$ cat src/rtl/svc_soc_run_ctrl.sv
// Run lifecycle sequencer: CPU reset hold, run counters, halt/trap/watchdog end, optional UART drain.
// Define SVC_RUN_CTRL_DRAIN_EN to wait for the UART to go idle before reporting done.
module svc_soc_run_ctrl #(
    parameter longint unsigned WATCHDOG_CYCLES = 64'd100_000_000,
    parameter int unsigned     RST_HOLD_CYCLES = 8,
    parameter int unsigned     CNT_W           = 64
) (
    input  logic             clk,
    input  logic             rst,
    input  logic             start,
    input  logic             retired,
    input  logic             halt_req,
    input  logic [7:0]       halt_code,
    input  logic             trap,
    input  logic             uart_tx_busy,
    output logic             cpu_rst,
    output logic             running,
    output logic             done,
    output logic [1:0]       cause,
    output logic [7:0]       exit_code,
    output logic [CNT_W-1:0] cycles,
    output logic [CNT_W-1:0] instret
);

    typedef enum logic [2:0] {
        IDLE,
        HOLD,
        RUN,
        DRAIN,
        DONE
    } state_t;

    localparam int unsigned      HOLD_W    = (RST_HOLD_CYCLES > 1) ? $clog2(RST_HOLD_CYCLES) : 1;
    localparam logic [HOLD_W-1:0] HOLD_LAST = HOLD_W'(RST_HOLD_CYCLES - 1);
    localparam logic [CNT_W-1:0]  CNT_MAX   = '1;
    localparam logic [CNT_W-1:0]  WD_LAST   = CNT_W'(WATCHDOG_CYCLES - 64'd1);
    localparam bit                WD_EN     = (WATCHDOG_CYCLES != 64'd0);

    state_t            state;
    logic [HOLD_W-1:0] hold_cnt;
    logic [CNT_W-1:0]  cycles_next;
    logic [CNT_W-1:0]  instret_next;
    logic              wd_hit;
    logic              term;
    logic [1:0]        term_cause;

    // Saturating counters and the same-cycle end-of-run priority (trap > halt > timeout).
    always_comb begin
        cycles_next  = (cycles == CNT_MAX) ? cycles : cycles + 1'b1;
        instret_next = (retired && instret != CNT_MAX) ? instret + 1'b1 : instret;
        wd_hit       = WD_EN && (cycles == WD_LAST);
        term         = trap || halt_req || wd_hit;
        if (trap)
            term_cause = 2'd2;
        else if (halt_req)
            term_cause = 2'd1;
        else
            term_cause = 2'd3;
    end

    always_ff @(posedge clk or posedge rst) begin
        if (rst) begin
            state     <= IDLE;
            hold_cnt  <= '0;
            cpu_rst   <= 1'b1;
            running   <= 1'b0;
            done      <= 1'b0;
            cause     <= 2'd0;
            exit_code <= 8'd0;
            cycles    <= '0;
            instret   <= '0;
        end else begin
            case (state)
                IDLE, DONE: begin
                    if (start) begin
                        state     <= HOLD;
                        hold_cnt  <= '0;
                        done      <= 1'b0;
                        cause     <= 2'd0;
                        exit_code <= 8'd0;
                        cycles    <= '0;
                        instret   <= '0;
                    end
                end
                HOLD: begin
                    if (hold_cnt == HOLD_LAST) begin
                        state   <= RUN;
                        cpu_rst <= 1'b0;
                        running <= 1'b1;
                    end else begin
                        hold_cnt <= hold_cnt + 1'b1;
                    end
                end
                RUN: begin
                    cycles  <= cycles_next;
                    instret <= instret_next;
                    if (term) begin
                        cause     <= term_cause;
                        exit_code <= (term_cause == 2'd1) ? halt_code : 8'd0;
                        running   <= 1'b0;
                        cpu_rst   <= 1'b1;
`ifdef SVC_RUN_CTRL_DRAIN_EN
                        state     <= DRAIN;
`else
                        state     <= DONE;
                        done      <= 1'b1;
`endif
                    end
                end
                // Only reachable when draining is enabled.
                DRAIN: begin
                    if (!uart_tx_busy) begin
                        state <= DONE;
                        done  <= 1'b1;
                    end
                end
                default: begin
                    state   <= IDLE;
                    cpu_rst <= 1'b1;
                    running <= 1'b0;
                    done    <= 1'b0;
                end
            endcase
        end
    end

endmodule
$ cat config.mk
export PLATFORM = asap7
export DESIGN_NAME = svc_soc_run_ctrl
export DESIGN_NICKNAME = d
export VERILOG_FILES = /design/src/rtl/svc_soc_run_ctrl.sv
export SDC_FILE = /design/constraint.sdc
export NUM_CORES = 1
export LEC_CHECK = 0
export ABC_CLOCK_PERIOD_IN_PS = 1300
export BUFFER_PORTS_ARGS = -buffer_cell BUFx2_ASAP7_75t_R
export CAP_MARGIN = 20
export CORE_MARGIN = 1
export CORE_UTILIZATION = 25
export CORNER = BC
export CTS_CLUSTER_DIAMETER = 10
export DETAILED_ROUTE_END_ITERATION = 16
export SYNTH_ARGS = -nofsm -noshare
export SYNTH_HDL_FRONTEND = slang
export SYNTH_SLANG_ARGS = --single-unit
$ cat constraint.sdc
# times in ps, capacitances in fF
create_clock -name clk -period 1300 [get_ports clk]
set_input_delay 260 -clock clk [delete_from_list [all_inputs] [get_ports clk]]
set_output_delay 260 -clock clk [all_outputs]
set_load 5 [all_outputs]
==> impl_results.md, run 1 <==
* Run status: finished, final reports clean
* Row count at 84
* WS Path Type: in -> reg
* Share of cells above drive strength 1 at 0.238
* Worst-skew pair later-pin latency at 62 ps
* Worst Setup Start Kind: input port
* Slew headroom at 0.278
* Sink Count at 147
* TritonCTS clock tree: built
* Seq/Total Area, Yosys at 0.425
* RR Endpoint: cycles[60]
* CTS buffer count at 17
* Warnings from Yosys at 1
* Crit path DAT at 489 ps
* Post-layout util at 0.303
* Height of the die at 24.9 um
* Via/cell ratio at 7.48
* Worst slew pin tran at 231 ps
* Core area at 518 sq um
* Slowest cell on crit path: AO31x2
* CTS Buffer Depth at 2
* Final net count at 1281
* HP Class: reg -> reg
* Leading area contributor after synthesis: DFFASRHQNx1
* CP Max Fanout at 41
* Maxcap violations at 0
* Vias in the first global route at 9546
* Largest net degree at the start of global routing at 84
* Top delay family on crit path: simple AND/OR/NAND/NOR gates
* DRT Pass-1 Iters at 3
* Flops & latches, synth at 147
* CP Capture Type: register
* Post-DP Area at 150 sq um
* DRC at 0
* Synth top area share at 0.425
* Cell variety after synth at 33
* GPL Wtd Cong at 0.544
* H-Tree Depth at 4
* Switch share at 0.371
* Fin area at 157 sq um
* Synth top area cells: DFFASRHQNx1 (43%), AO21x1 (7.3%), OR3x1 (6.3%)
* Syn Inst Count at 998
* 1st-iter DRT viols at 200
* Max Clk Rate at 2230 MHz
* WL final at 3.62 mm
* Ant diodes at 0
* Layout area overhead at 19.8%
* Critical Path Stages at 7
* Root Buffer: BUFx8
* Max-slew violations at 0
* RR Startpoint: cycles[0]
* DIE AREA at 620 sq um
* Buf+Inv Stages, Crit Path at 2
* Placed cell count at 1415
* Comb power frac at 0.288
* PD cells at 3220 nW/um^2
* Clk_skew at 5.47 ps
* Io pins at 156
* Hold Buf Count CTS at 0
* Sequential share of power at 0.261
* Tcrit/Tclk final at 0.345
* Lkg Pwr at 0.0777 uW
* Switch Pwr at 187 uW
* Worst hold slack at 40.9 ps
* RSZ-0062 raised after global routing: false
* PostCTS Resize Cnt at 0
* Min Tclk post-route at 449 ps
* Internal at 318 uW
* R2R cell count at 6
* Fin. Hold Viols at 0
* HPWL after DPL at 2.58 mm
* Port buffer count at 155
* Crit path from: start
* Global route total overflow at 0
* Syn avg cell area at 0.131 sq um
* Post-Syn Area at 131 sq um
* Setup repair bufs after CTS at 0
* Post-synth ARST share at 1.00
* Most numerous cell in the Yosys netlist: INVx1
* Critical Path RT at 1340 ps
* Clock share of power at 0.451
* Initial Utilization at 0.253
* Slowest stage delay, CP at 60 ps
* Synth top cells by count: INVx1 (154), DFFASRHQNx1 (147), AO21x1 (109)
* Register-to-Register Setup Slack at 871 ps
* Final setup fails at 0
* Setup_tns at 0 ps
* DR WL/cell at 2.50 um
* DRT antenna net count at 0
* Vias post-DR at 10800
* CP cell instances: BUFx2 > AND3x1 > NOR2x1 > AO31x2 > BUFx16f > OR4x1 > AOI21x1
* CP Capture Point: instret[62]
* Gr usage total at 0.0705
* Synth Flop Type: DFFASRHQNx1
* Die Wd at 24.9 um
* Global-route wire length before repair at 5.45 mm
* Peak VDD IR at 0.00104 V
* Worst-path clk slew at 10 ps
* Finished Layout Cells at 1447
per-layer routing:
| metal | routed length (um) | track usage |
|---|---|---|
| M2 | 1390 | 0.161 |
| M3 | 1770 | 0.138 |
| M4 | 363 | 0.0254 |
| M5 | 95 | 0.0200 |
| M6 | 0 | 0 |
| M7 | 0 | 0 |
stage by stage:
step	total power, uW	setup WS [ps]
CTS	509	862
global route	523	849
floorplan	257	658
detailed placement	279	805
finish	505	851
global placement	280	786
state kept, by name (all words and copies together) (netlist names):
signal     flops
hold_cnt       3
done           1
state          3
running        1
cpu_rst        1
cause          2
exit_code      8
cycles        64
instret       64
logic make-up (layout without fill, tap and decap cells):
family,count (synthesis),in the layout,share of synthesized area
xor gates and xnor gates,1,1,0.00122
DFF,147,147,0.425
other,1,147,0.000334
buffers and inverters,210,345,0.0855
AOI/OAI and AO/OA,295,295,0.237
and+or+nand+nor,344,344,0.251
worst min-delay path by stage:
stage	startpoint	end	slack, ps	cells past startpoint
6_report	hold_cnt[2]	hold_cnt[2]	41	1
5_1_grt	hold_cnt[2]	hold_cnt[2]	42	1
4_1_cts	hold_cnt[2]	hold_cnt[2]	41	1
3_5_place_dp	hold_cnt[2]	hold_cnt[2]	41	1
3_3_place_gp	hold_cnt[2]	hold_cnt[2]	40	1
2_1_floorplan	hold_cnt[2]	hold_cnt[2]	39	1
power by group through the flow:
stage          clock [uW]  combinational [uW]  sequential, uW
2_1_floorplan           0                 125             132
3_3_place_gp            0                 147             134
3_5_place_dp            0                 146             134
4_1_cts               232                 146             132
5_1_grt               238                 153             133
6_report              228                 146             132
worst register-to-register path, delay by kind of cell (launching register included):
kind | cells | stage delay, ps
AOI/OAI and AO/OA | 2 | 172
and+or+nand+nor | 4 | 196
DFF | 1 | 54
cell type report:
cell class                 instances  area [sq um]
clock buffer                      22          6.36
clock inverter                    10         0.846
inverter                         154          6.77
tie                              147          6.43
sequential                       147          55.7
tap                              168          4.90
multi-input combinational        640          64.1
fill                            2395           361
timing repair buffer             159          11.9
placed cells by master, fill, tap and decap left out, types with 2 or more instances in the layout:
cell and n:
BUFx2 155, INVx1 153, DFFASRHQNx1 147, TIEHIx1 147, AO21x1 109, OR3x1 95
OA21x2 69, NOR2x1 58, OR4x1 57, OAI21x1 45, AOI21x1 41, OR5x1 30
OR2x2 26, AND4x1 25, BUFx16f 17, AND3x1 14, NAND2x1 13, AND2x2 10
AO22x1 10, AO32x1 10, AND5x1 8, NOR3x1 6, INVx4 6, INVx3 4
BUFx8 3, BUFx12 3, OA31x2 2, AO31x2 2, OA211x2 2, AOI22x1 2
AOI211x1 2, BUFx3 2
No activity file was read; power rests on OpenSTA's default activity.
==> run 2, diff against run 1 <==
--- a/config.mk
+++ b/config.mk
@@ -5,7 +5,8 @@
 export SDC_FILE = /design/constraint.sdc
 export NUM_CORES = 1
 export LEC_CHECK = 0
-export ABC_CLOCK_PERIOD_IN_PS = 1300
+export ABC_AREA = 1
+export ABC_CLOCK_PERIOD_IN_PS = 470
 export BUFFER_PORTS_ARGS = -buffer_cell BUFx2_ASAP7_75t_R
 export CAP_MARGIN = 20
 export CORE_MARGIN = 1
==> constraint.sdc (replaced) <==
# times in ps, capacitances in fF
create_clock -name clk -period 470 [get_ports clk]
set_input_delay 94 -clock clk [delete_from_list [all_inputs] [get_ports clk]]
set_output_delay 94 -clock clk [all_outputs]
set_load 5 [all_outputs]
==> impl_results.md, run 2 <==
* Via/cell ratio at 6.56
* Synth top area cells: DFFASRHQNx1 (31%), NAND2x1 (19%), NOR2x1 (16%)
* CP cell instances: NOR2x2 > NAND2x2 > NOR2x2 > NAND2x2 > NOR2x2 > AOI21x1 > OAI21x1 > BUFx6f > BUFx16f > NAND2x1 > OAI21x1
* Peak VDD IR at 0.00426 V
* Min Tclk post-route at 397 ps
* Routed wl M3 at 2.28 mm
* Syn Inst Count at 1513
* Largest net degree at the start of global routing at 87
* Warnings from Yosys at 1
* PostCTS Resize Cnt at 0
* DRT antenna net count at 0
* Wire length on M2 at 1.78 mm
* HPWL after DPL at 3.58 mm
* Global route total overflow at 0
* Register-to-Register Setup Slack at 73 ps
* Run status: finished, final reports clean
* Die Wd at 28.7 um
* Cell variety after synth at 30
* PD cells at 7050 nW/um^2
* Setup_tns at 0 ps
* DIE AREA at 822 sq um
* Synth Flop Type: DFFASRHQNx1
* CTS buffer count at 17
* Initial Utilization at 0.252
* Syn avg cell area at 0.118 sq um
* Slowest cell on crit path: DFFASRHQNx1
* H-Tree Depth at 4
* WS Path Type: reg -> reg
* Clk_skew at 7.06 ps
* Lkg Pwr at 0.103 uW
* Global-route wire length before repair at 6.92 mm
* Core area at 704 sq um
* Vias in the first global route at 12300
* Most common cell on crit path: NOR2x2
* Post-synth ARST share at 1.00
* WL final at 4.58 mm
* Flops & latches, synth at 147
* Tcrit/Tclk final at 0.846
* DR WL/cell at 2.24 um
* Most numerous cell in the Yosys netlist: NAND2x1
* Max Clk Rate at 2520 MHz
* Height of the die at 28.7 um
* Routed wl M4 at 388 um
* Io pins at 156
* Worst slew pin tran at 229 ps
* Seq/Total Area, Yosys at 0.313
* Share of cells above drive strength 1 at 0.163
* Commonest non-fill, non-tap cell in the layout: NAND2x1
* Ant diodes at 0
* RSZ-0062 raised after global routing: false
* Sequential cell area at 55.7 sq um
* Vias post-DR at 13400
* CTS Buffer Depth at 2
* Regs by FF count: cycles x64, instret x64, exit_code x8
* Filler Cells Inserted at 3308
* Critical Path RT at 521 ps
* CP Capture Type: register
* Synth top area share at 0.313
* TritonCTS clock tree: built
* Crit path DAT at 449 ps
* Sink Count at 147
* HP Class: reg -> reg
* Commonest non-fill, non-tap cells in the layout: NAND2x1 (384), NOR2x1 (318), INVx1 (191)
* Setup repair bufs after CTS at 0
* DRT Pass-1 Iters at 4
* GPL Wtd Cong at 0.599
* Worst-path clk slew at 10 ps
* Slowest stage delay, CP at 54 ps
* Slew headroom at 0.284
* 1st-iter DRT viols at 171
* Worst Setup Start Kind: register
* Root Buffer: BUFx8
* Place WS at 125 ps
* Fin. Hold Viols at 0
* Layout area overhead at 16.5%
* Leading area contributor after synthesis: DFFASRHQNx1
* Gr usage total at 0.0673
* Post-Syn Area at 178 sq um
* Multi-input logic area at 109 sq um
* Max-slew violations at 0
* Synth top cells by count: NAND2x1 (384), NOR2x1 (318), INVx1 (193)
* Row count at 98
* Final setup margin at 72.5 ps
* Hold Buf Count CTS at 0
* Worst-skew pair later-pin latency at 65 ps
* CP Max Fanout at 67
* Port buffer count at 155
* DRC at 0
* Final setup fails at 0
* Final net count at 1802
* Maxcap violations at 0
run 2: power breakdown:
part	leakage, uW	internal (uW)	switching (uW)
clock network	0.00728	421	234
registers	0.0147	311	29.2
logic	0.0805	109	355
run 2: logic make-up (layout without fill, tap and decap cells):
kind of cell	after synthesis	count (layout)	synth area share
AOI/OAI and AO/OA	239	239	0.145
xor gates and xnor gates	27	27	0.0244
buffers and inverters	249	390	0.0722
DFF	147	147	0.313
other	1	147	0.000246
and+or+nand+nor	850	850	0.444
run 2: worst paths after layout:
| path | startpoint | to | cells after the start |
|---|---|---|---|
| max in group asynchronous | rst | instret[35] | 3 |
| worst max-delay path | instret[0] | instret[62] | 11 |
| min in group asynchronous | rst | instret[2] | 2 |
| worst min-delay path | exit_code[3] | exit_code[3] | 1 |
| worst max register to register | instret[0] | instret[62] | 11 |
| worst min register to register | exit_code[3] | exit_code[3] | 1 |
run 2: layer usage:
metal	share of wire	global-route usage
M2	0.39	0.155
M3	0.50	0.137
M4	0.085	0.0172
M5	0.029	0.0185
M6	0	0
M7	0	0
run 2: stage by stage:
stage          power [uW]   util  instance area (sq um)  hold WS (ps)  std cells
2_1_floorplan         763      -                    184          36.2       1659
3_3_place_gp          801  0.283                    199          37.5       2013
3_5_place_dp          804  0.283                    199          37.6       2013
4_1_cts              1460  0.294                    207          37.7       2045
5_1_grt              1510  0.294                    207          39.4       2046
6_report             1460  0.294                    207          37.6       2046
run 2: final cells by class:
class,count,share of cell area
multi-input combinational,1116,0.527
tie,147,0.0310
clock buffer,24,0.0327
timing repair buffer,163,0.0602
clock inverter,8,0.00345
sequential,147,0.269
tap,246,0.0346
inverter,195,0.0417
run 2: critical path, delay by kind of cell (launching register included):
| family | cells | cell delay [ps] |
|---|---|---|
| AND/OR/NAND/NOR | 6 | 145 |
| AO/OA/AOI/OAI | 3 | 41 |
| buffers and inverters | 2 | 53 |
| flip-flops | 1 | 54 |
==> run 3, diff against run 2 <==
--- a/config.mk
+++ b/config.mk
@@ -6,7 +6,7 @@
 export NUM_CORES = 1
 export LEC_CHECK = 0
 export ABC_AREA = 1
-export ABC_CLOCK_PERIOD_IN_PS = 470
+export ABC_CLOCK_PERIOD_IN_PS = 390
 export BUFFER_PORTS_ARGS = -buffer_cell BUFx2_ASAP7_75t_R
 export CAP_MARGIN = 20
 export CORE_MARGIN = 1
==> constraint.sdc (replaced) <==
# times in ps, capacitances in fF
create_clock -name clk -period 390 [get_ports clk]
set_input_delay 78 -clock clk [delete_from_list [all_inputs] [get_ports clk]]
set_output_delay 78 -clock clk [all_outputs]
set_load 5 [all_outputs]
==> impl_results.md, run 3 (synthesis gave the netlist of run 2 again) <==
* Run status: finished with violations
* Failing checks: setup timing
* Hold Path Depth at 3
* Finished Layout Cells at 2048
* Largest net degree at the start of global routing at 106
* Top delay family on crit path: simple AND/OR/NAND/NOR gates
* DRC at 0
* Worst-path clk slew at 12 ps
* Commonest non-fill, non-tap cell in the layout: NAND2x1
* Slowest cell on crit path: DFFASRHQNx1
* HP Class: in -> reg
* RR Startpoint: instret[0]
* Hold EP: exit_code[0]
* PostCTS Resize Cnt at 0
* Clock share of power at 0.439
* M3 Usage GRT at 0.140
* Root Buffer: BUFx8
* Commonest non-fill, non-tap cells in the layout: NAND2x1 (384), NOR2x1 (318), INVx1 (191)
* Comb power frac at 0.327
* Share of cells above drive strength 1 at 0.164
* Gr usage total at 0.0685
* Switch Pwr at 766 uW
* Max Clk Rate at 2520 MHz
* Critical Path RT at 438 ps
* Grt M2 use at 0.158
* Buf+Inv Stages, Crit Path at 2
* PD cells at 8460 nW/um^2
* CTS buffer count at 17
* TritonCTS clock tree: built
* Sequential share of power at 0.233
* Switch share at 0.436
* DR WL/cell at 2.28 um
* HPWL after DPL at 3.61 mm
* CTS Buffer Depth at 2
* RSZ-0062 raised after global routing: false
* DIE AREA at 822 sq um
* RR Endpoint: instret[4]
* Maxcap violations at 0
* Top Usage Layer GRT: M2
* Via/cell ratio at 6.59
* Final setup margin at -7.29 ps
* Io pins at 156
* M4 GRT Util at 0.0168
* Min Tclk post-route at 397 ps
* Worst slew pin tran at 239 ps
* Setup repair bufs after CTS at 0
* Slowest stage delay, CP at 56 ps
* Tcrit/Tclk final at 1.02
* Wire length on M2 at 1.84 mm
* Slew headroom at 0.254
* Lkg Pwr at 0.103 uW
* CP Capture Type: register
* Setup_tns at -26.7 ps
* Peak VDD IR at 0.00531 V
* GPL Wtd Cong at 0.583
* CP cell instances: NOR2x2 > NAND2x2 > NOR2x2 > NAND2x2 > NOR2x2 > AOI21x1 > OAI21x1 > BUFx24 > BUFx16f > NAND2x1 > OAI21x1
* Placed cell count at 2015
* Global route total overflow at 0
* Crit path from: instret[0]
* Vias in the first global route at 12400
* Die Wd at 28.7 um
* Hold Buf Count CTS at 0
* Max-slew violations at 0
* Post-layout util at 0.295
* Worst-skew pair later-pin latency at 64 ps
* CP Max Fanout at 78
* Port buffer count at 155
* DRT antenna net count at 0
* Routed wl M4 at 380 um
* Final net count at 1804
* WL final at 4.67 mm
* Sink Count at 147
* Core area at 704 sq um
* WS Path Type: reg -> reg
* H-Tree Depth at 4
* Layout area overhead at 17.0%
* Vias post-DR at 13500
* Register-to-Register Setup Slack at -7 ps
* Worst Setup Start Kind: register
* Row count at 98
* Fin. Hold Viols at 0
* R2R cell count at 11
* Regs by FF count: cycles x64, instret x64, exit_code x8
* Height of the die at 28.7 um
* Clk_skew at 7.98 ps
* Internal at 993 uW
* Crit path DAT at 445 ps
* Hold path start: halt_code[0]
* Most common cell on crit path: NOR2x2
* 1st-iter DRT viols at 181
* Global-route wire length before repair at 7.02 mm
* Ant diodes at 0
* Routed wl M3 at 2.31 mm
* Initial Utilization at 0.252
* DRT Pass-1 Iters at 6
* Final setup fails at 6
[run 3: routing by layer]
| layer | up-vias | part of all wire |
|---|---|---|
| M6 | 0 | 0 |
| M7 | - | 0 |
| M5 | 0 | 0.030 |
| M4 | 111 | 0.081 |
| M3 | 676 | 0.49 |
| M1 | 5060 | - |
| M2 | 7641 | 0.39 |
[run 3: power groups by stage]
| stage | clock (uW) | combinational [uW] | sequential [uW] |
|---|---|---|---|
| finish | 773 | 576 | 411 |
| global route | 804 | 603 | 413 |
| CTS | 786 | 565 | 411 |
| detailed placement | 0 | 564 | 419 |
| global placement | 0 | 559 | 418 |
| floorplan | 0 | 512 | 407 |
[run 3: worst max path at each step]
stage	endpoint	cells after the start
6_report	instret[4]	11
4_1_cts	instret[30]	10
3_5_place_dp	instret[20]	10
3_3_place_gp	instret[20]	10
5_1_grt	instret[4]	11
2_1_floorplan	cpu_rst	1
[run 3: worst reg2reg max path: cells and delay by family, from the launching register on]
kind	cells	stage delay [ps]
buffers and inverters	2	61
and+or+nand+nor	6	222
AOI/OAI and AO/OA	3	45
DFF	1	56
[run 3: layout make-up]
cell class / count / area (sq um)
Clock buffer: 21 / 6.18
Clock inverter: 11 / 1.69
Fill cell: 3366 / 496
Inverter: 195 / 8.63
Multi-Input combinational cell: 1116 / 109
Sequential cell: 147 / 55.7
Tap cell: 246 / 7.17
Tie cell: 147 / 6.43
Timing Repair Buffer: 165 / 12.9
[run 3: through the flow]
stage	instance area [sq um]	worst slack, ps	hold slack (ps)	total power (uW)
5_1_grt	208	5.23	27.5	1820
6_report	208	-7.29	30.7	1760
3_5_place_dp	200	88.0	37.6	982
4_1_cts	208	82.9	28.8	1760
3_3_place_gp	200	87.7	37.4	978
2_1_floorplan	184	118	36.2	919
